This design was run with a modified .lib file in place of the original IHP SG13G2 PDK's. Gate delays, capacitances and power were changed (see the excerpt below), so these are not the results of the original IHP SG13G2. The PDK's .lef, .gds and wire RC files are unchanged.

==> src/rtl/nmea_speed_parser.sv <==
// rtl/nmea_speed_parser.sv - NMEA VTG sentence parser publishing checksum-verified km/h ground speed
module nmea_speed_parser #(
  parameter int max_speed_p = 99
) (
  input  logic       clk_i,
  input  logic       reset_i,
  input  logic [7:0] rx_data_i,
  input  logic       rx_valid_i,
  output logic [7:0] speed_o,
  output logic       speed_valid_o,
  output logic       csum_err_o
);

  localparam logic [7:0] MaxSpeed = 8'(max_speed_p);
  localparam logic [7:0] ChDollar = 8'h24;
  localparam logic [7:0] ChStar   = 8'h2A;
  localparam logic [7:0] ChComma  = 8'h2C;
  localparam logic [7:0] ChDot    = 8'h2E;
  localparam logic [7:0] ChCr     = 8'h0D;
  localparam logic [7:0] ChLf     = 8'h0A;

  typedef enum logic [2:0] {IDLE, HDR, BODY, CS_HI, CS_LO} state_t;

  state_t      state_q, state_d;
  logic [7:0]  xor_q, xor_d;
  logic [2:0]  hdr_idx_q, hdr_idx_d;
  logic [3:0]  comma_q, comma_d;
  logic [7:0]  acc_q, acc_d;
  logic        frac_q, frac_d;
  logic        have_q, have_d;
  logic [3:0]  cs_hi_q, cs_hi_d;
  logic [7:0]  speed_q, speed_d;
  logic        speed_valid_q, speed_valid_d;
  logic        csum_err_q, csum_err_d;

  logic        is_digit, is_hex, hdr_match, is_eol;
  logic [3:0]  hex_val;
  logic [11:0] acc_wide;

  // Character classification: digit/hex decode, header expectation, line ends
  always_comb begin
    is_digit = (rx_data_i >= 8'h30) && (rx_data_i <= 8'h39);
    is_hex   = is_digit;
    hex_val  = rx_data_i[3:0];
    if (((rx_data_i >= 8'h41) && (rx_data_i <= 8'h46)) ||
        ((rx_data_i >= 8'h61) && (rx_data_i <= 8'h66))) begin
      is_hex  = 1'b1;
      hex_val = rx_data_i[3:0] + 4'd9;
    end
    is_eol = (rx_data_i == ChCr) || (rx_data_i == ChLf);
    case (hdr_idx_q)
      3'd0:    hdr_match = (rx_data_i == 8'h47);
      3'd1:    hdr_match = (rx_data_i == 8'h50) || (rx_data_i == 8'h4E);
      3'd2:    hdr_match = (rx_data_i == 8'h56);
      3'd3:    hdr_match = (rx_data_i == 8'h54);
      3'd4:    hdr_match = (rx_data_i == 8'h47);
      default: hdr_match = 1'b0;
    endcase
    // Wide enough that a saturated 255 accumulator cannot wrap before clamping
    acc_wide = ({4'd0, acc_q} * 12'd10) + {8'd0, rx_data_i[3:0]};
  end

  // Sentence FSM, field extraction and completion decision
  always_comb begin
    state_d       = state_q;
    xor_d         = xor_q;
    hdr_idx_d     = hdr_idx_q;
    comma_d       = comma_q;
    acc_d         = acc_q;
    frac_d        = frac_q;
    have_d        = have_q;
    cs_hi_d       = cs_hi_q;
    speed_d       = speed_q;
    speed_valid_d = 1'b0;
    csum_err_d    = 1'b0;
    if (rx_valid_i) begin
      if (rx_data_i == ChDollar) begin
        // Start of sentence in any state, including resync mid-sentence
        state_d   = HDR;
        xor_d     = 8'd0;
        hdr_idx_d = 3'd0;
        comma_d   = 4'd0;
        acc_d     = 8'd0;
        frac_d    = 1'b0;
        have_d    = 1'b0;
      end else begin
        case (state_q)
          IDLE: ;
          HDR: begin
            if (hdr_match) begin
              xor_d = xor_q ^ rx_data_i;
              if (hdr_idx_q == 3'd4) state_d = BODY;
              else                   hdr_idx_d = hdr_idx_q + 3'd1;
            end else begin
              state_d = IDLE;
            end
          end
          BODY: begin
            if (is_eol) begin
              state_d = IDLE;
            end else if (rx_data_i == ChStar) begin
              state_d = CS_HI;
            end else begin
              xor_d = xor_q ^ rx_data_i;
              if (rx_data_i == ChComma) begin
                if (comma_q != 4'd15) comma_d = comma_q + 4'd1;
              end else if (comma_q == 4'd7) begin
                if (is_digit) begin
                  have_d = 1'b1;
                  if (!frac_q) acc_d = (acc_wide > 12'd255) ? 8'd255 : acc_wide[7:0];
                end else if (rx_data_i == ChDot) begin
                  frac_d = 1'b1;
                end
              end
            end
          end
          CS_HI: begin
            if (is_hex) begin
              cs_hi_d = hex_val;
              state_d = CS_LO;
            end else begin
              state_d = IDLE;
            end
          end
          CS_LO: begin
            state_d = IDLE;
            if (is_hex) begin
              if ({cs_hi_q, hex_val} == xor_q) begin
                if (have_q) begin
                  speed_d       = (acc_q > MaxSpeed) ? MaxSpeed : acc_q;
                  speed_valid_d = 1'b1;
                end
              end else begin
                csum_err_d = 1'b1;
              end
            end
          end
          default: state_d = IDLE;
        endcase
      end
    end
  end

  // State and output registers with asynchronous active-low reset
  always_ff @(posedge clk_i or negedge reset_i) begin
    if (!reset_i) begin
      state_q       <= IDLE;
      xor_q         <= 8'd0;
      hdr_idx_q     <= 3'd0;
      comma_q       <= 4'd0;
      acc_q         <= 8'd0;
      frac_q        <= 1'b0;
      have_q        <= 1'b0;
      cs_hi_q       <= 4'd0;
      speed_q       <= 8'd0;
      speed_valid_q <= 1'b0;
      csum_err_q    <= 1'b0;
    end else begin
      state_q       <= state_d;
      xor_q         <= xor_d;
      hdr_idx_q     <= hdr_idx_d;
      comma_q       <= comma_d;
      acc_q         <= acc_d;
      frac_q        <= frac_d;
      have_q        <= have_d;
      cs_hi_q       <= cs_hi_d;
      speed_q       <= speed_d;
      speed_valid_q <= speed_valid_d;
      csum_err_q    <= csum_err_d;
    end
  end

  assign speed_o       = speed_q;
  assign speed_valid_o = speed_valid_q;
  assign csum_err_o    = csum_err_q;

endmodule

==> config.mk <==
export PLATFORM = ihp-sg13g2
export DESIGN_NAME = nmea_speed_parser
export DESIGN_NICKNAME = d
export VERILOG_FILES = /design/src/rtl/nmea_speed_parser.sv
export SDC_FILE = /design/constraint.sdc
export NUM_CORES = 1
export LEC_CHECK = 0
export BUFFER_PORTS_ARGS = -buffer_cell sg13g2_buf_2
export CAP_MARGIN = 20
export CORE_MARGIN = 30
export CORE_UTILIZATION = 30
export CTS_BUF_LIST = sg13g2_buf_16
export DETAILED_ROUTE_END_ITERATION = 16
export GPL_TIMING_DRIVEN = 0
export LIB_FILES = /design/modified/sg13g2_stdcell_typ_1p20V_25C.lib
export PLACE_DENSITY = 0.55
export RECOVER_POWER = 50
export SLEW_MARGIN = 20
export SYNTH_ARGS = -nofsm -noshare
export SYNTH_HDL_FRONTEND = slang
export SYNTH_SLANG_ARGS = --single-unit
==> constraint.sdc <==
create_clock -name clk_i -period 1.3 [get_ports clk_i]
set_input_delay 0.065 -clock clk_i [delete_from_list [all_inputs] [get_ports clk_i]]
set_output_delay 0.065 -clock clk_i [all_outputs]
set_load 0.05 [all_outputs]
==> ihp-sg13g2_excerpts/config.mk <==
# From ihp-sg13g2/config.mk (excerpt)
# The design's config.mk overrides what is set with ?=.
export DONT_USE_CELLS += \
sg13g2_lgcp_1 \
sg13g2_sighold \
sg13g2_slgcp_1 \
sg13g2_dfrbp_2
export IO_PLACER_V ?= Metal2
export IO_PLACER_H ?= Metal3
export CORE_MARGIN ?= 17.5
export PLACE_DENSITY ?= 0.65
export MIN_ROUTING_LAYER    ?= Metal2
export MAX_ROUTING_LAYER    ?= Metal5
==> ihp-sg13g2_excerpts/tech.lef <==
# From ihp-sg13g2/lef/sg13g2_tech.lef (excerpt)
LAYER Metal1
  TYPE ROUTING ;
  DIRECTION HORIZONTAL ;
  PITCH 0.42 ;
  WIDTH 0.16 ;
END Metal1
LAYER Metal2
  TYPE ROUTING ;
  DIRECTION VERTICAL ;
  PITCH 0.48 ;
  WIDTH 0.20 ;
END Metal2
LAYER Metal3
  TYPE ROUTING ;
  DIRECTION HORIZONTAL ;
  PITCH 0.42 ;
  WIDTH 0.20 ;
END Metal3
LAYER Metal4
  TYPE ROUTING ;
  DIRECTION VERTICAL ;
  PITCH 0.48 ;
  WIDTH 0.20 ;
END Metal4
LAYER Metal5
  TYPE ROUTING ;
  DIRECTION HORIZONTAL ;
  PITCH 0.42 ;
  WIDTH 0.20 ;
END Metal5
# From ihp-sg13g2/lef/sg13g2_stdcell.lef (excerpt)
SITE CoreSite
  CLASS CORE ;
  SIZE 0.48 BY 3.78 ;
END CoreSite
==> ihp-sg13g2_excerpts/setRC.tcl <==
# From ihp-sg13g2/setRC.tcl (excerpt)
# kohm/um and pF/um, for estimates until the routed wires are extracted.
set_layer_rc -layer Metal2 -resistance 2.53519E-03 -capacitance 1.69121E-04
set_layer_rc -layer Metal3 -resistance 1.54329E-03 -capacitance 1.82832E-04
set_layer_rc -layer Metal4 -resistance 6.31424E-04 -capacitance 1.66454E-04
set_layer_rc -layer Metal5 -resistance 6.84051E-04 -capacitance 8.57431E-05
set_wire_rc -signal -resistance 2.07259E-03 -capacitance 1.73072E-04
set_wire_rc -clock -resistance 2.48603E-03 -capacitance 1.44812E-04
==> ihp-sg13g2_excerpts/modified/cells.lib <==
/* Modified .lib (not the original IHP SG13G2 values) */
/* An excerpt, not the whole library; the values are the modified ones that the flow read. Cells:
   for some kinds of gate, the type with the most instances after synthesis (run 1). Some cells of
   the worst setup path after layout (run 1) are included. Delay tables are given for some arcs of
   that path, cut to the rows and columns near its slews and loads. Where several tables fit an
   arc's edges, the slowest sets its delay; tables that set no delay on this path are left out. The
   other tables are samples, cut to their first index points. Other cells, attributes and tables are
   omitted. */
/* /design/modified/sg13g2_stdcell_typ_1p20V_25C.lib (modified) */
library (sg13g2_stdcell_typ_1p20V_25C) {
  delay_model : table_lookup;
  capacitive_load_unit (1,pf);
  leakage_power_unit : "1pW";
  time_unit : "1ns";
  voltage_unit : "1V";
  nom_voltage : 1.2;
  power_lut_template (POWER_7x7ds1) {
    variable_1 : input_transition_time;
    variable_2 : total_output_net_capacitance;
  }
  lu_table_template (TIMING_DELAY_7x7ds1) {
    variable_1 : input_net_transition;
    variable_2 : total_output_net_capacitance;
  }
  power_lut_template (passive_POWER_7x1ds1) {
    variable_1 : input_transition_time;
  }
  cell (sg13g2_a21o_1) {
    area : 12.7008;
    pin (X) {
      direction : "output";
      function : "((A1*A2)+B1)";
      max_capacitance : 0.3;
      timing () {
        related_pin : "B1";
        timing_sense : positive_unate;
        timing_type : combinational;
        when : "(A1 * !A2)";
        cell_fall (TIMING_DELAY_7x7ds1) {
          index_1 ("0.0186, 0.0966");
          index_2 ("0.001, 0.0234");
          values ( \
            "0.0649009, 0.111422", \
            "0.088236, 0.135025" \
          );
        }
      }
    }
    pin (A1) {
      direction : "input";
      capacitance : 0.00220124;
    }
    pin (A2) {
      direction : "input";
      capacitance : 0.00227395;
    }
    pin (B1) {
      direction : "input";
      capacitance : 0.00213162;
    }
  }
  cell (sg13g2_a21oi_1) {
    area : 9.072;
    cell_leakage_power : 157.978;
    pin (Y) {
      direction : "output";
      function : "!((A1*A2)+B1)";
      max_capacitance : 0.3;
    }
    pin (A1) {
      direction : "input";
      capacitance : 0.00244128;
    }
    pin (A2) {
      direction : "input";
      capacitance : 0.00247009;
    }
    pin (B1) {
      direction : "input";
      capacitance : 0.00233141;
    }
  }
  cell (sg13g2_and2_1) {
    area : 9.072;
    cell_leakage_power : 93.5748;
    pin (X) {
      direction : "output";
      function : "(A*B)";
      max_capacitance : 0.3;
      timing () {
        related_pin : "A";
        timing_sense : positive_unate;
        timing_type : combinational;
        cell_rise (TIMING_DELAY_7x7ds1) {
          index_1 ("0.0186, 0.0966, 0.174");
          index_2 ("0.001, 0.0234");
          values ( \
            "0.0457453, 0.0932066", \
            "0.0679562, 0.116089", \
            "0.0825316, 0.131235" \
          );
        }
      }
    }
    pin (A) {
      direction : "input";
      capacitance : 0.00223745;
    }
    pin (B) {
      direction : "input";
      capacitance : 0.00223179;
    }
  }
  cell (sg13g2_buf_1) {
    area : 7.2576;
    cell_leakage_power : 88.2536;
    pin (X) {
      direction : "output";
      function : "A";
      max_capacitance : 0.3;
    }
    pin (A) {
      direction : "input";
      capacitance : 0.00248973;
    }
  }
  cell (sg13g2_buf_2) {
    area : 9.072;
    pin (X) {
      direction : "output";
      function : "A";
      max_capacitance : 0.6;
      timing () {
        related_pin : "A";
        timing_sense : positive_unate;
        timing_type : combinational;
        cell_fall (TIMING_DELAY_7x7ds1) {
          index_1 ("0.0186, 0.0966");
          index_2 ("0.001, 0.0468");
          values ( \
            "0.0402915, 0.0808949", \
            "0.0642369, 0.105698" \
          );
        }
      }
    }
    pin (A) {
      direction : "input";
      capacitance : 0.00288119;
    }
  }
  cell (sg13g2_dfrbpq_1) {
    area : 48.9888;
    cell_leakage_power : 362.466;
    pin (Q) {
      direction : "output";
      function : "IQ";
      max_capacitance : 0.3;
      timing () {
        related_pin : "CLK";
        timing_sense : non_unate;
        timing_type : rising_edge;
        cell_rise (TIMING_DELAY_7x7ds1) {
          index_1 ("0.0186, 0.0966, 0.174");
          index_2 ("0.001, 0.0234");
          values ( \
            "0.106292, 0.150658", \
            "0.13184, 0.176597", \
            "0.149295, 0.19397" \
          );
        }
      }
    }
    pin (CLK) {
      direction : "input";
      capacitance : 0.0026312;
      internal_power () {
        rise_power (passive_POWER_7x1ds1) {
          index_1 ("0.0186, 0.0966, 0.174");
          values ( \
            "0.0079537, 0.00767556, 0.00769457" \
          );
        }
      }
    }
    pin (D) {
      direction : "input";
      capacitance : 0.00134864;
    }
    pin (RESET_B) {
      direction : "input";
      capacitance : 0.00483233;
    }
    ff (IQ,IQN) {
      clear : "RESET_B'";
      clocked_on : "CLK";
      next_state : "D";
    }
  }
  cell (sg13g2_inv_1) {
    area : 5.4432;
    cell_leakage_power : 58.593;
    pin (Y) {
      direction : "output";
      function : "!(A)";
      max_capacitance : 0.3;
      timing () {
        related_pin : "A";
        timing_sense : negative_unate;
        timing_type : combinational;
        cell_rise (TIMING_DELAY_7x7ds1) {
          index_1 ("0.0186, 0.0966");
          index_2 ("0.001, 0.0234");
          values ( \
            "0.0127501, 0.0526361", \
            "0.0246967, 0.078975" \
          );
        }
      }
    }
    pin (A) {
      direction : "input";
      capacitance : 0.00321154;
    }
  }
  cell (sg13g2_mux2_1) {
    area : 18.144;
    cell_leakage_power : 302.997;
    pin (X) {
      direction : "output";
      function : "(!S*A0)+(S*A1)";
      max_capacitance : 0.3;
      timing () {
        related_pin : "A0";
        timing_sense : positive_unate;
        timing_type : combinational;
        cell_rise (TIMING_DELAY_7x7ds1) {
          index_1 ("0.0186, 0.0966");
          index_2 ("0.001, 0.0234, 0.039");
          values ( \
            "0.0458799, 0.0868911, 0.112669", \
            "0.0665036, 0.107708, 0.133542" \
          );
        }
      }
      internal_power () {
        related_pin : "S";
        rise_power (POWER_7x7ds1) {
          index_1 ("0.0186, 0.0966");
          index_2 ("0.001, 0.0234");
          values ( \
            "0.00798756, 0.00832249", \
            "0.00790718, 0.00822512" \
          );
        }
      }
    }
    pin (A0) {
      direction : "input";
      capacitance : 0.0020298;
    }
    pin (A1) {
      direction : "input";
      capacitance : 0.00210577;
    }
    pin (S) {
      direction : "input";
      capacitance : 0.00368673;
    }
  }
  cell (sg13g2_nand2_1) {
    area : 7.2576;
    cell_leakage_power : 65.8089;
    pin (Y) {
      direction : "output";
      function : "!(A*B)";
      max_capacitance : 0.3;
    }
    pin (A) {
      direction : "input";
      capacitance : 0.00303023;
    }
    pin (B) {
      direction : "input";
      capacitance : 0.00312703;
    }
  }
  cell (sg13g2_nand2b_1) {
    area : 9.072;
    pin (Y) {
      direction : "output";
      function : "!(!A_N*B)";
      max_capacitance : 0.3;
      timing () {
        related_pin : "A_N";
        timing_sense : positive_unate;
        timing_type : combinational;
        cell_fall (TIMING_DELAY_7x7ds1) {
          index_1 ("0.0186, 0.0966, 0.174");
          index_2 ("0.001, 0.0234");
          values ( \
            "0.0363372, 0.0920379", \
            "0.0550177, 0.111062", \
            "0.0666072, 0.122824" \
          );
        }
      }
    }
    pin (A_N) {
      direction : "input";
      capacitance : 0.00235429;
    }
    pin (B) {
      direction : "input";
      capacitance : 0.00317664;
    }
  }
  cell (sg13g2_nand4_1) {
    area : 10.8864;
    pin (Y) {
      direction : "output";
      function : "!(A*B*C*D)";
      max_capacitance : 0.3;
      timing () {
        related_pin : "D";
        timing_sense : negative_unate;
        timing_type : combinational;
        cell_fall (TIMING_DELAY_7x7ds1) {
          index_1 ("0.0186, 0.0966");
          index_2 ("0.001, 0.0234, 0.039");
          values ( \
            "0.0481147, 0.151316, 0.222395", \
            "0.0631005, 0.168191, 0.239479" \
          );
        }
      }
    }
    pin (A) {
      direction : "input";
      capacitance : 0.00301458;
    }
    pin (B) {
      direction : "input";
      capacitance : 0.00316086;
    }
    pin (C) {
      direction : "input";
      capacitance : 0.00318052;
    }
    pin (D) {
      direction : "input";
      capacitance : 0.00314931;
    }
  }
  cell (sg13g2_nor2_1) {
    area : 7.2576;
    cell_leakage_power : 85.4112;
    pin (Y) {
      direction : "output";
      function : "!(A+B)";
      max_capacitance : 0.3;
      timing () {
        related_pin : "A";
        timing_sense : negative_unate;
        timing_type : combinational;
        cell_rise (TIMING_DELAY_7x7ds1) {
          index_1 ("0.0186, 0.0966");
          index_2 ("0.001, 0.0234, 0.039");
          values ( \
            "0.0381726, 0.157354, 0.239053", \
            "0.0597056, 0.185676, 0.26765" \
          );
        }
      }
    }
    pin (A) {
      direction : "input";
      capacitance : 0.00328393;
    }
    pin (B) {
      direction : "input";
      capacitance : 0.00315258;
    }
  }
  cell (sg13g2_o21ai_1) {
    area : 9.072;
    cell_leakage_power : 154.501;
    pin (Y) {
      direction : "output";
      function : "!((A1+A2)*B1)";
      max_capacitance : 0.3;
      timing () {
        related_pin : "A1";
        timing_sense : negative_unate;
        timing_type : combinational;
        cell_rise (TIMING_DELAY_7x7ds1) {
          index_1 ("0.0186, 0.0966, 0.174");
          index_2 ("0.001, 0.0234, 0.039");
          values ( \
            "0.0614942, 0.205737, 0.304505", \
            "0.0877204, 0.235549, 0.334578", \
            "0.104773, 0.261064, 0.360455" \
          );
        }
      }
      timing () {
        related_pin : "B1";
        timing_sense : negative_unate;
        timing_type : combinational;
        when : "(!A1 * A2)";
        cell_rise (TIMING_DELAY_7x7ds1) {
          index_1 ("0.0966, 0.174");
          index_2 ("0.001, 0.0234");
          values ( \
            "0.0459926, 0.135476", \
            "0.0575113, 0.168774" \
          );
        }
      }
      internal_power () {
        related_pin : "B1";
        rise_power (POWER_7x7ds1) {
          index_1 ("0.0186, 0.0966");
          index_2 ("0.001, 0.0234, 0.039");
          values ( \
            "0.00127734, 0.0016647, 0.00165895", \
            "0.00116167, 0.00148667, 0.00151607" \
          );
        }
      }
    }
    pin (A1) {
      direction : "input";
      capacitance : 0.00316926;
    }
    pin (A2) {
      direction : "input";
      capacitance : 0.00314016;
    }
    pin (B1) {
      direction : "input";
      capacitance : 0.00301705;
    }
  }
  cell (sg13g2_or3_1) {
    area : 12.7008;
    cell_leakage_power : 140.211;
    pin (X) {
      direction : "output";
      function : "(A+B+C)";
      max_capacitance : 0.3;
    }
    pin (A) {
      direction : "input";
      capacitance : 0.00194567;
    }
    pin (B) {
      direction : "input";
      capacitance : 0.00189572;
    }
    pin (C) {
      direction : "input";
      capacitance : 0.00180231;
    }
  }
  cell (sg13g2_or4_1) {
    area : 14.5152;
    pin (X) {
      direction : "output";
      function : "(A+B+C+D)";
      max_capacitance : 0.3;
      timing () {
        related_pin : "A";
        timing_sense : positive_unate;
        timing_type : combinational;
        cell_fall (TIMING_DELAY_7x7ds1) {
          index_1 ("0.0186, 0.0966");
          index_2 ("0.001, 0.0234");
          values ( \
            "0.124838, 0.183106", \
            "0.142382, 0.200636" \
          );
        }
      }
    }
    pin (A) {
      direction : "input";
      capacitance : 0.00194089;
    }
    pin (B) {
      direction : "input";
      capacitance : 0.00187286;
    }
    pin (C) {
      direction : "input";
      capacitance : 0.00184829;
    }
    pin (D) {
      direction : "input";
      capacitance : 0.00178672;
    }
  }
  cell (sg13g2_tielo) {
    area : 7.2576;
    cell_leakage_power : 63.0543;
    pin (L_LO) {
      direction : "output";
      function : "0";
    }
  }
  cell (sg13g2_xnor2_1) {
    area : 14.5152;
    cell_leakage_power : 218.139;
    pin (Y) {
      direction : "output";
      function : "!(A^B)";
      max_capacitance : 0.3;
      timing () {
        related_pin : "A";
        timing_sense : non_unate;
        timing_type : combinational;
        cell_rise (TIMING_DELAY_7x7ds1) {
          index_1 ("0.0186, 0.0966, 0.174");
          index_2 ("0.001, 0.0234, 0.039");
          values ( \
            "0.0331816, 0.113713, 0.168572", \
            "0.0499821, 0.133336, 0.188416", \
            "0.0604188, 0.150284, 0.20584" \
          );
        }
      }
    }
    pin (A) {
      direction : "input";
      capacitance : 0.00416012;
    }
    pin (B) {
      direction : "input";
      capacitance : 0.00376535;
    }
  }
}
Results with the modified .lib:
Cells and area after synthesis (run 1), for the excerpt's cell types --
Instances and area:
- o21ai_1 | count 53, area of all instances 480.8 µm²
- dfrbpq_1 | count 41, area of all instances 2008.5 µm²
- nand2_1 | count 31, area of all instances 225.0 µm²
- nor2_1 | count 28, area of all instances 203.2 µm²
- a21oi_1 | count 20, area of all instances 181.4 µm²
- mux2_1 | count 19, area of all instances 344.7 µm²
- xnor2_1 | count 15, area of all instances 217.7 µm²
- inv_1 | count 13, area of all instances 70.8 µm²
- buf_1 | count 12, area of all instances 87.1 µm²
- and2_1 | count 11, area of all instances 99.8 µm²
- a21o_1 | count 10, area of all instances 127.0 µm²
- nand2b_1 | count 9, area of all instances 81.6 µm²
- or3_1 | count 6, area of all instances 76.2 µm²
- nand4_1 | count 5, area of all instances 54.4 µm²
- buf_2 | count 4, area of all instances 36.3 µm²
- or4_1 | count 3, area of all instances 43.5 µm²
- tielo | count 1, area of all instances 7.3 µm²
- types not in the excerpt (14) | count 77, area of all instances 823.6 µm²
- total | count 358, area of all instances 5169.1 µm²

Cell delays on the worst setup path of the routed design (run 1) --
Loads are pin plus wire capacitance. Wire resistance can move a delay away from a plain table lookup.
Start of the path: path type input to register, input arrival 0.0650 ns
Arc by arc:
- buf_2 | arc A -> X, edges fall -> fall, input wire delay 0.0001 ns, slew at the input 0.0001 ns, fanout 5, output load 0.0221 pF, cell delay 0.0531 ns, arrival at the output 0.1182 ns
- buf_2 | arc A -> X, edges fall -> fall, input wire delay 0.0001 ns, slew at the input 0.0298 ns, fanout 3, output load 0.0109 pF, cell delay 0.0525 ns, arrival at the output 0.1708 ns
- buf_1 | arc A -> X, edges fall -> fall, input wire delay 0.0001 ns, slew at the input 0.0193 ns, fanout 8, output load 0.0399 pF, cell delay 0.0952 ns, arrival at the output 0.2661 ns
- or4_1 | arc A -> X, edges fall -> fall, input wire delay 0.0010 ns, slew at the input 0.0848 ns, fanout 2, output load 0.0095 pF, cell delay 0.1617 ns, arrival at the output 0.4289 ns
- buf_4 | arc A -> X, edges fall -> fall, input wire delay 0.0001 ns, slew at the input 0.0409 ns, fanout 3, output load 0.0163 pF, cell delay 0.0552 ns, arrival at the output 0.4842 ns
- buf_1 | arc A -> X, edges fall -> fall, input wire delay 0.0002 ns, slew at the input 0.0181 ns, fanout 8, output load 0.0566 pF, cell delay 0.1194 ns, arrival at the output 0.6038 ns
- o21ai_1 | arc B1 -> Y, edges fall -> rise, input wire delay 0.0004 ns, slew at the input 0.1183 ns, fanout 1, output load 0.0048 pF, cell delay 0.0652 ns, arrival at the output 0.6694 ns
- nand4_1 | arc D -> Y, edges rise -> fall, input wire delay 0.0000 ns, slew at the input 0.0868 ns, fanout 1, output load 0.0044 pF, cell delay 0.0773 ns, arrival at the output 0.7467 ns
- buf_2 | arc A -> X, edges fall -> fall, input wire delay 0.0000 ns, slew at the input 0.0586 ns, fanout 3, output load 0.0133 pF, cell delay 0.0635 ns, arrival at the output 0.8103 ns
- buf_1 | arc A -> X, edges fall -> fall, input wire delay 0.0001 ns, slew at the input 0.0221 ns, fanout 8, output load 0.0418 pF, cell delay 0.0989 ns, arrival at the output 0.9092 ns
- nand2b_1 | arc A_N -> Y, edges fall -> fall, input wire delay 0.0010 ns, slew at the input 0.0885 ns, fanout 3, output load 0.0093 pF, cell delay 0.0738 ns, arrival at the output 0.9840 ns
- a21o_1 | arc B1 -> X, edges fall -> fall, input wire delay 0.0001 ns, slew at the input 0.0460 ns, fanout 1, output load 0.0048 pF, cell delay 0.0809 ns, arrival at the output 1.0649 ns
- o21ai_1 | arc A1 -> Y, edges fall -> rise, input wire delay 0.0001 ns, slew at the input 0.0232 ns, fanout 1, output load 0.0021 pF, cell delay 0.0702 ns, arrival at the output 1.1352 ns
At the end point: arrival time 1.1352 ns, data required time 1.3202 ns, path slack 0.1850 ns

Results with the modified .lib:
==> flow_summary_export.csv, run 1 <==
group,metric,value,unit
cells_and_area,stdcell_count,417,
synth,synth.area.top_cells,"dfrbpq_1 (39%), o21ai_1 (9.3%), mux2_1 (6.7%), nand2_1 (4.4%), xnor2_1 (4.2%)",
placement,dp.cells,401,
placement,pre_cts_ws,0.06347,ns
power_and_ir_drop,power_frac_comb,0.059,
sta,rsz0062_at_grt,"no",
synth,syn_area,5169,µm²
synth,yosys.area.top_type,"dfrbpq_1",
floorplanning,die_w,191.3,µm
detailed_routing,drt-vias-per-instance,6.379,
synth,syn_area_per_cell,14.44,µm²
run_status,status,"finished, final reports clean",
sta,fmaxAchievable,0.8969,GHz
min_path,hold_path_class,"primary input to flip-flop",
global_routing,overflow,0,
synth,ys.flop_type,"dfrbpq_1",
power_and_ir_drop,clock_power_share,0.532,
placement,port_buffers,19,
cells_and_area,utilization,0.3542,
cts,cts_tree,"built",
synth,seq_area_frac_synth,0.3886,
global_routing,antenna_found_initial,0,
sta,hold_viol_final,0,
sta,setup_viol,0,
synth,synthCells,358,
detailed_routing,drtAntennaViolNets,0,
cells_and_area,area.growth.synth_to_final,14.99,%
synth,synth_nets,369,
power_and_ir_drop,switching_share,0.1937,
cts,clock_latency,0.11,ns
synth,synth_compound_area_frac,0.1723,
cts,cts.sinks,41,
cells_and_area,final_area,5944,µm²
critical_path,r2r_slack,0.24,ns
power_and_ir_drop,p_sw,595.8,µW
global_routing,grt_max_degree,9,
global_routing,grt_pass1_wl,17310,µm
synth,synth_simple_gate_area_share,0.2773,
synth,synth_warnings,1,
placement,gp_congestion,0.4898,
power_and_ir_drop,p_int,2.480,mW
sta,drv_fanout,0,
critical_path,cp_max_fo,8,
detailed_routing,wire_per_inst,26.33,µm
floorplanning,num_rows,34,
global_routing,grt_pass1_vias,2725,
critical_path,critPathSlowestCell,"or4_1",
detailed_routing,drc,0,
power_and_ir_drop,leakage,749.8,nW
power_and_ir_drop,pwr_density_cell,517.6,nW/µm²
power_and_ir_drop,seqPwrFrac,0.408,
placement,placed_area,5516,µm²
critical_path,r2r_start,"acc_q[0]",
critical_path,end_kind,"flip-flop",
placement,post-dp-hpwl,8373,µm
critical_path,setup.worst_path.start,"rx_data_i[1]",
sta,slew_violations,0,
floorplanning,n_tap_cell,0,
detailed_routing,drtIter0Drc,69,
cells_and_area,diodes,0,
min_path,worstHoldStart,"rx_data_i[6]",
critical_path,start_kind,"primary input",
synth,synth_top_area_frac,0.3886,
cts,cts_buffers,9,
cts,cts_setup_buffers,0,
flow_run,drv_cap,0,
sta,finalWorstSetupSlack,0.1850,ns
detailed_routing,dr.pass1.iters,4,
synth,synth_comb_area_leader,"simple AND/OR/NAND/NOR gates",
cts,ctsResizeCount,0,
sta,tightest_slew,0.4087,ns
synth,ys_ff_latch,41,
critical_path,crit_chain,"buf_2 -> buf_2 -> buf_1 -> or4_1 -> buf_4 -> buf_1 -> o21ai_1 -> nand4_1 -> buf_2 -> buf_1 -> nand2b_1 -> a21o_1 -> o21ai_1",
cts,cts_buffer_depth,2,
detailed_routing,drt_wl_total,10980,µm
sta,min_period,1.115,ns
cells_and_area,drive_above_1_share,0.07194,
critical_path,cp_data_arrival_time,1.14,ns
synth,synth_mux_area_frac,0.06669,
global_routing,grt.total_usage,0.04149,
cells_and_area,nNetsFinal,423,
cts,cts.clk_slew.worst_paths,0.01,ns
synth,ys_types,31,
critical_path,required,1.32,ns
cells_and_area,layout_common_cells,"o21ai_1 (53), buf_1 (46), dfrbpq_1 (41)",
sta,finalSetupTns,0,ns
floorplanning,chipHeight,191.3,µm
floorplanning,ioPinCount,21,
cts,hold_buffers,0,
cells_and_area,final_common_cell,"o21ai_1",
detailed_routing,via_count,2660,
floorplanning,core-area,16780,µm²
synth,synth_xor_area_frac,0.04774,
sta,clock_skew,0.004459,ns
critical_path,critPathKind,"primary input to flip-flop",
critical_path,slowest_delay,0.16,ns
cts,htree_num_levels,3,
floorplanning,dieArea,36580,µm²
cts,root_buffer,"buf_16",
floorplanning,initial_core_util,0.3081,
power_and_ir_drop,vdd_drop_max,4.106,mV
sta,relSlewSlack,0.8370,
sta,finalCritPeriodShare,0.8577,
## layer usage
metal   wire length (µm)  up-vias  GRT usage
Metal5                 0        -          0
Metal4               221        0   0.001097
Metal3              4949       55    0.06707
Metal2              5808     1196     0.1014
Metal1                 -     1409          -
## cell families after synthesis
logic type      count (synthesis)
flops                          41
simple gates                  157
mux                            19
xor+xnor                       17
compound gates                 91
other cells                     1
buf+inv                        32
## power by group through the flow
stage	clock (mW)	combinational, mW	sequential, mW
global placement	0	0.166	1.26
global route	1.71	0.204	1.26
floorplan	0	0.104	1.26
CTS	1.66	0.183	1.26
finish	1.64	0.183	1.26
detailed placement	0	0.180	1.26
## registers in the layout (all words and copies together) (netlist names), 3 cells and up
register / cells
acc_q: 8
comma_q: 4
cs_hi_q: 4
hdr_idx_q: 3
speed_o: 7
state_q: 3
xor_q: 8
## per-stage QoR
| stage | hold WS (ns) | power, mW |
|---|---|---|
| final | 0.1039 | 3.077 |
| after global placement | 0.1877 | 1.429 |
| after detailed placement | 0.1880 | 1.442 |
| after CTS | 0.08166 | 3.100 |
| after floorplan | 0.1310 | 1.363 |
| after global routing | 0.09380 | 3.176 |
## synth_stat cells (5+ instances only)
cell and instances:
mux2_1 19, nand3_1 22, nand2_1 31, or3_1 6, xnor2_1 15, nand4_1 5, nor2_1 28, or2_1 5
dfrbpq_1 41, and2_1 11, and3_1 6, a21oi_1 20, inv_1 13, buf_1 12, a21o_1 10, o21ai_1 53
nor3_1 17, nand2b_1 9
## final timing paths
| check | to | cells past startpoint |
|---|---|---|
| min reg2reg | have_q | 2 |
| max | acc_q[5] | 13 |
| max in group asynchronous | cs_hi_q[0] | 4 |
| min | xor_q[6] | 3 |
| max reg2reg | acc_q[6] | 9 |
| min in group asynchronous | speed_o[1] | 2 |
## layout make-up
type / instances / area [µm²]
plain buffers: 19 / 166.9
clock buffers: 9 / 408.2
clock inverters: 7 / 38.10
fillers: 1116 / 10840
inverters: 13 / 70.76
multi-input cells: 284 / 2916
flip-flops and latches: 41 / 2009
tie cells: 1 / 7.258
repair buffers: 43 / 328.4
## critical path: cells and delay by family
family                 cells  cell delay, ns
buffers and inverters      7            0.54
AND/OR/NAND/NOR            3            0.31
AO/OA/AOI/OAI              3            0.22
No activity file was read; power rests on OpenSTA's default activity.
==> inputs of run 2 (changes only) <==
Settings changed: CORE_UTILIZATION 30 to 50, PLACE_DENSITY 0.55 to 0.79.
Results with the modified .lib:
==> run 2 against run 1 <==
Clock skew is 0.0020 ns lower; total power is 0.78% lower; cell count stayed put; maximum frequency is 4.0% lower; core utilization is 24 points higher; sequential power hardly changed; flip-flop and latch count stayed put; clock-buffer cell count stayed put; die area is 29% lower; global-route usage is 1.6 points higher; first-iteration DRC count grew to 2.8 times the previous value; non-clock buffer count stayed put.
==> flow_summary_export.csv, run 2 (synthesized netlist as in run 1, its figures left out) <==
group,metric,value,unit
cts,cts.sinks,41,
cts,ctsResizeCount,0,
cts,root_buffer,"buf_16",
detailed_routing,drc,0,
floorplanning,core-area,9954,µm²
global_routing,grt.total_usage,0.05700,
global_routing,grt_max_degree,9,
power_and_ir_drop,vdd_drop_max,4.407,mV
critical_path,crit_chain,"buf_2 -> buf_2 -> buf_1 -> or4_1 -> buf_4 -> buf_1 -> o21ai_1 -> nand4_1 -> buf_2 -> buf_1 -> nand2b_1 -> a21o_1 -> o21ai_1",
cts,cts.clk_slew.worst_paths,0.01,ns
floorplanning,num_rows,26,
critical_path,required,1.31,ns
floorplanning,ioPinCount,21,
sta,rsz0062_at_grt,"no",
cells_and_area,drive_above_1_share,0.07434,
floorplanning,chipHeight,161.7,µm
sta,holdWs,0.1026,ns
sta,min_period,1.162,ns
sta,tightest_slew,0.3994,ns
floorplanning,die_w,161.7,µm
global_routing,overflow,0,
min_path,hold_path_class,"primary input to flip-flop",
cells_and_area,final_common_cell,"o21ai_1",
cells_and_area,area.growth.synth_to_final,15.02,%
placement,port_buffers,19,
critical_path,slowest_delay,0.17,ns
critical_path,start_kind,"primary input",
cells_and_area,final.fill_count,529,
cts,htree_num_levels,3,
sta,finalCritPeriodShare,0.8936,
floorplanning,dieArea,26140,µm²
critical_path,crit_buf_inv,7,
placement,post-dp-hpwl,8220,µm
global_routing,grt_pass1_wl,17220,µm
floorplanning,n_tap_cell,0,
critical_path,cp_max_fo,8,
cts,hold_buffers,0,
critical_path,end_kind,"flip-flop",
cts,cts_tree,"built",
critical_path,path_depth,13,
sta,clock_skew,0.002418,ns
flow_run,drv_cap,0,
cells_and_area,diodes,0,
detailed_routing,drt_wl_total,10650,µm
detailed_routing,dr.pass1.iters,4,
sta,relSlewSlack,0.8407,
sta,hold_viol_final,0,
cts,cts_buffer_depth,2,
global_routing,grt_pass1_vias,2828,
critical_path,cp_data_arrival_time,1.17,ns
detailed_routing,drtAntennaViolNets,0,
power_and_ir_drop,pwr_density_cell,513.4,nW/µm²
detailed_routing,drtIter0Drc,195,
placement,gp_congestion,0.4842,
sta,finalSetupTns,0,ns
cts,clock_latency,0.11,ns
min_path,hold_depth,3,
run_status,status,"finished, final reports clean",
cts,cts_setup_buffers,0,
cells_and_area,layout_common_cells,"o21ai_1 (53), buf_1 (45), dfrbpq_1 (41)",
detailed_routing,via_count,2795,
floorplanning,initial_core_util,0.5193,
sta,setup_viol,0,
detailed_routing,drt-vias-per-instance,6.703,
critical_path,critPathKind,"primary input to flip-flop",
cells_and_area,nNetsFinal,423,
detailed_routing,wire_per_inst,25.53,µm
power_and_ir_drop,leakage,296.6,nW
sta,slew_violations,0,
critical_path,critPathTopFamily,"buffers and inverters",
global_routing,antenna_found_initial,0,
critical_path,r2r_cells,10,
cts,cts_buffers,9,
sta,fmaxAchievable,0.8608,GHz
sta,drv_fanout,0,
critical_path,critPathSlowestCell,"or4_1",
==> run 2: cell types whose count changed in the layout (fill, tap and decap cells not counted) <==
cell   change
buf_1      -1
buf_2      +1
==> run 2: worst register-to-register path: stages (launching register included) <==
cell and delay (ns):
dfrbpq_1 0.12, buf_1 0.06, buf_1 0.11, buf_1 0.08, buf_1 0.11, nor2_1 0.06
a221oi_1 0.11, nor2b_1 0.05, a221oi_1 0.13, a21o_1 0.11, o21ai_1 0.07
==> run 2: worst paths after layout <==
check | startpoint | endpoint | slack (ns)
max | rx_data_i[1] | acc_q[5] | 0.14
min | rx_data_i[7] | xor_q[7] | 0.10
max reg2reg | acc_q[1] | acc_q[5] | 0.22
min reg2reg | have_q | have_q | 0.19
max in group asynchronous | reset_i | xor_q[2] | 0.83
min in group asynchronous | reset_i | speed_o[1] | 0.19
==> run 2: area by class of cell <==
cell class              count  area (µm²)  share of cell area
clock inverters             7       38.10            0.006408
clock buffers               9       408.2             0.06866
tie cells                   1       7.258            0.001221
inverters                  13       70.76             0.01190
multi-input cells         284        2916              0.4904
flip-flops and latches     41        2009              0.3378
repair buffers             43       330.2             0.05554
plain buffers              19       166.9             0.02807
==> run 2: routing by layer <==
layer   vias to the layer above  wire [µm]  global-route usage
Metal5                        -         24                   0
Metal1                     1408          -                   -
Metal2                     1271       5419              0.1453
Metal3                      114       4675             0.08816
Metal4                        2        525            0.001034
==> run 2: through the flow <==
stage / utilization / cell area (µm²) / total power, mW / std cells / setup slack, ns
floorplan: - / 5169 / 1.363 / 358 / 0.4437
global placement: 0.5366 / 5342 / 1.423 / 377 / 0.2409
detailed placement: 0.5541 / 5516 / 1.441 / 401 / 0.06157
CTS: 0.5990 / 5962 / 3.068 / 417 / 0.1688
global route: 0.5973 / 5946 / 3.138 / 417 / 0.08392
finish: 0.5973 / 5946 / 3.052 / 417 / 0.1383
==> run 2: power breakdown <==
group | internal [mW] | switching (mW) | total (mW)
registers | 1.24 | 0.0146 | 1.26
logic | 0.0704 | 0.113 | 0.183
clock network | 1.17 | 0.445 | 1.61
total | 2.48 | 0.573 | 3.05
==> inputs of run 3 (changes only) <==
Settings changed: CELL_PAD_IN_SITES_DETAIL_PLACEMENT from default to 1, CELL_PAD_IN_SITES_GLOBAL_PLACEMENT from default to 1, CORE_UTILIZATION 50 to 40, PLACE_DENSITY 0.79 to 0.8.
Results with the modified .lib:
==> run 3 against run 2 <==
Cell count down 0.24%; setup slack lost 0.036 ns; critical path depth did not move; clock-buffer cell count stayed put; critical path type unchanged; highest routed layer is now Metal4.
==> flow_summary_export.csv, run 3 (synthesized netlist as in run 1, its figures left out) <==
group,metric,value,unit
cts,htree_num_levels,3,
cells_and_area,diodes,0,
flow_run,drv_cap,0,
cts,ctsResizeCount,0,
detailed_routing,drt_wl_total,11910,µm
detailed_routing,drt-vias-per-instance,6.611,
detailed_routing,via_count,2750,
sta,drv_fanout,0,
global_routing,grt_pass1_vias,2821,
cts,cts_setup_buffers,0,
critical_path,required,1.32,ns
cells_and_area,layout_common_cells,"o21ai_1 (53), buf_1 (45), dfrbpq_1 (41)",
floorplanning,num_rows,30,
sta,hold_viol_final,0,
cts,cts_buffers,9,
detailed_routing,drtIter0Drc,129,
power_and_ir_drop,vdd_drop_max,13.39,mV
sta,finalCritPeriodShare,0.9210,
cells_and_area,final_common_cell,"o21ai_1",
critical_path,cp_max_fo,8,
floorplanning,ioPinCount,21,
global_routing,grt.total_usage,0.05442,
floorplanning,die_w,173.7,µm
power_and_ir_drop,power.total,3.057,mW
cells_and_area,final.fill_count,934,
sta,min_period,1.197,ns
global_routing,grt_pass1_wl,19040,µm
global_routing,overflow,0,
critical_path,critPathKind,"primary input to flip-flop",
sta,slew_violations,0,
detailed_routing,drtAntennaViolNets,0,
cts,cts.sinks,41,
global_routing,antenna_found_initial,0,
critical_path,start_kind,"primary input",
cells_and_area,nNetsFinal,422,
sta,rsz0062_at_grt,"no",
cells_and_area,multiInputGateArea,2916,µm²
placement,port_buffers,19,
cells_and_area,regArea,2009,µm²
run_status,status,"finished, final reports clean",
placement,gp_congestion,0.4971,
detailed_routing,drc,0,
global_routing,grt_max_degree,9,
cts,clock_latency,0.11,ns
cells_and_area,drive_above_1_share,0.07212,
critical_path,crit_chain,"buf_2 -> buf_2 -> buf_1 -> or4_1 -> buf_4 -> buf_1 -> o21ai_1 -> nand4_1 -> buf_2 -> buf_1 -> nor2_2 -> o21ai_1 -> nand2_1",
critical_path,r2r_slack,0.16,ns
detailed_routing,dr.pass1.iters,4,
min_path,hold_path_class,"primary input to flip-flop",
cells_and_area,area.growth.synth_to_final,14.85,%
cts,cts_tree,"built",
sta,clock_skew,0.003956,ns
sta,setup_viol,0,
floorplanning,n_tap_cell,0,
critical_path,critPathSlowestCell,"or4_1",
sta,tightest_slew,0.4410,ns
critical_path,cp_data_arrival_time,1.22,ns
critical_path,end_kind,"flip-flop",
sta,fmaxAchievable,0.8352,GHz
sta,finalSetupTns,0,ns
cts,root_buffer,"buf_16",
critical_path,slowest_delay,0.16,ns
cts,cts_buffer_depth,2,
floorplanning,dieArea,30160,µm²
floorplanning,initial_core_util,0.4024,
floorplanning,core-area,12850,µm²
sta,relSlewSlack,0.8241,
cts,hold_buffers,0,
floorplanning,chipHeight,173.7,µm
power_and_ir_drop,leakage,442.2,nW
cts,cts.clk_slew.worst_paths,0.01,ns
placement,post-dp-hpwl,9090,µm
detailed_routing,wire_per_inst,28.63,µm
power_and_ir_drop,pwr_density_cell,514.9,nW/µm²
[run 3: cell types whose count changed in the layout (fill, tap and decap cells not counted), sizes merged]
cell	before	now
buf	71	70
[run 3: metal layers]
| layer | up-vias | GRT usage | wire, µm |
|---|---|---|---|
| Metal5 | - | 0 | 0 |
| Metal4 | 0 | 0 | 235 |
| Metal3 | 34 | 0.08441 | 5045 |
| Metal2 | 1310 | 0.1394 | 6629 |
| Metal1 | 1406 | - | - |
[run 3: final cells by class]
cell class                 instances  area share
timing repair buffer              42     0.05410
clock inverter                     7    0.006418
buffer                            19     0.02812
inverter                          13     0.01192
tie                                1    0.001222
clock buffer                       9     0.06877
sequential                        41      0.3383
multi-input combinational        284      0.4911
[run 3: path summary, 6_finish.rpt]
path,start,endpoint,depth (start not counted)
worst min register to register,have_q,have_q,2
worst max-delay path,rx_data_i[1],acc_q[6],13
worst max register to register,acc_q[0],acc_q[6],9
min in group asynchronous,reset_i,speed_o[5],2
worst min-delay path,rx_data_i[7],xor_q[7],3
max in group asynchronous,reset_i,acc_q[7],4
[run 3: stage by stage]
step	cells	setup WS, ns	hold WS (ns)	util	cell area [µm²]
6_report	416	0.1027	0.1181	0.4621	5937
5_1_grt	416	0.02448	0.1101	0.4621	5937
3_3_place_gp	377	0.1896	0.1824	0.4158	5342
2_1_floorplan	358	0.4437	0.1310	-	5169
4_1_cts	416	0.1302	0.1049	0.4636	5955
3_5_place_dp	400	0.04516	0.1864	0.4288	5509
[run 3: power breakdown]
part	switching (mW)	internal, mW	total, mW
Combinational	0.116	0.0696	0.185
Clock	0.447	1.17	1.61
Sequential	0.0147	1.24	1.26
Total	0.577	2.48	3.06
[run 3: critical path: cells and delay by family]
kind	cells	cell delay [ns]
buf+inv	7	0.55
compound gates	2	0.14
simple gates	4	0.44
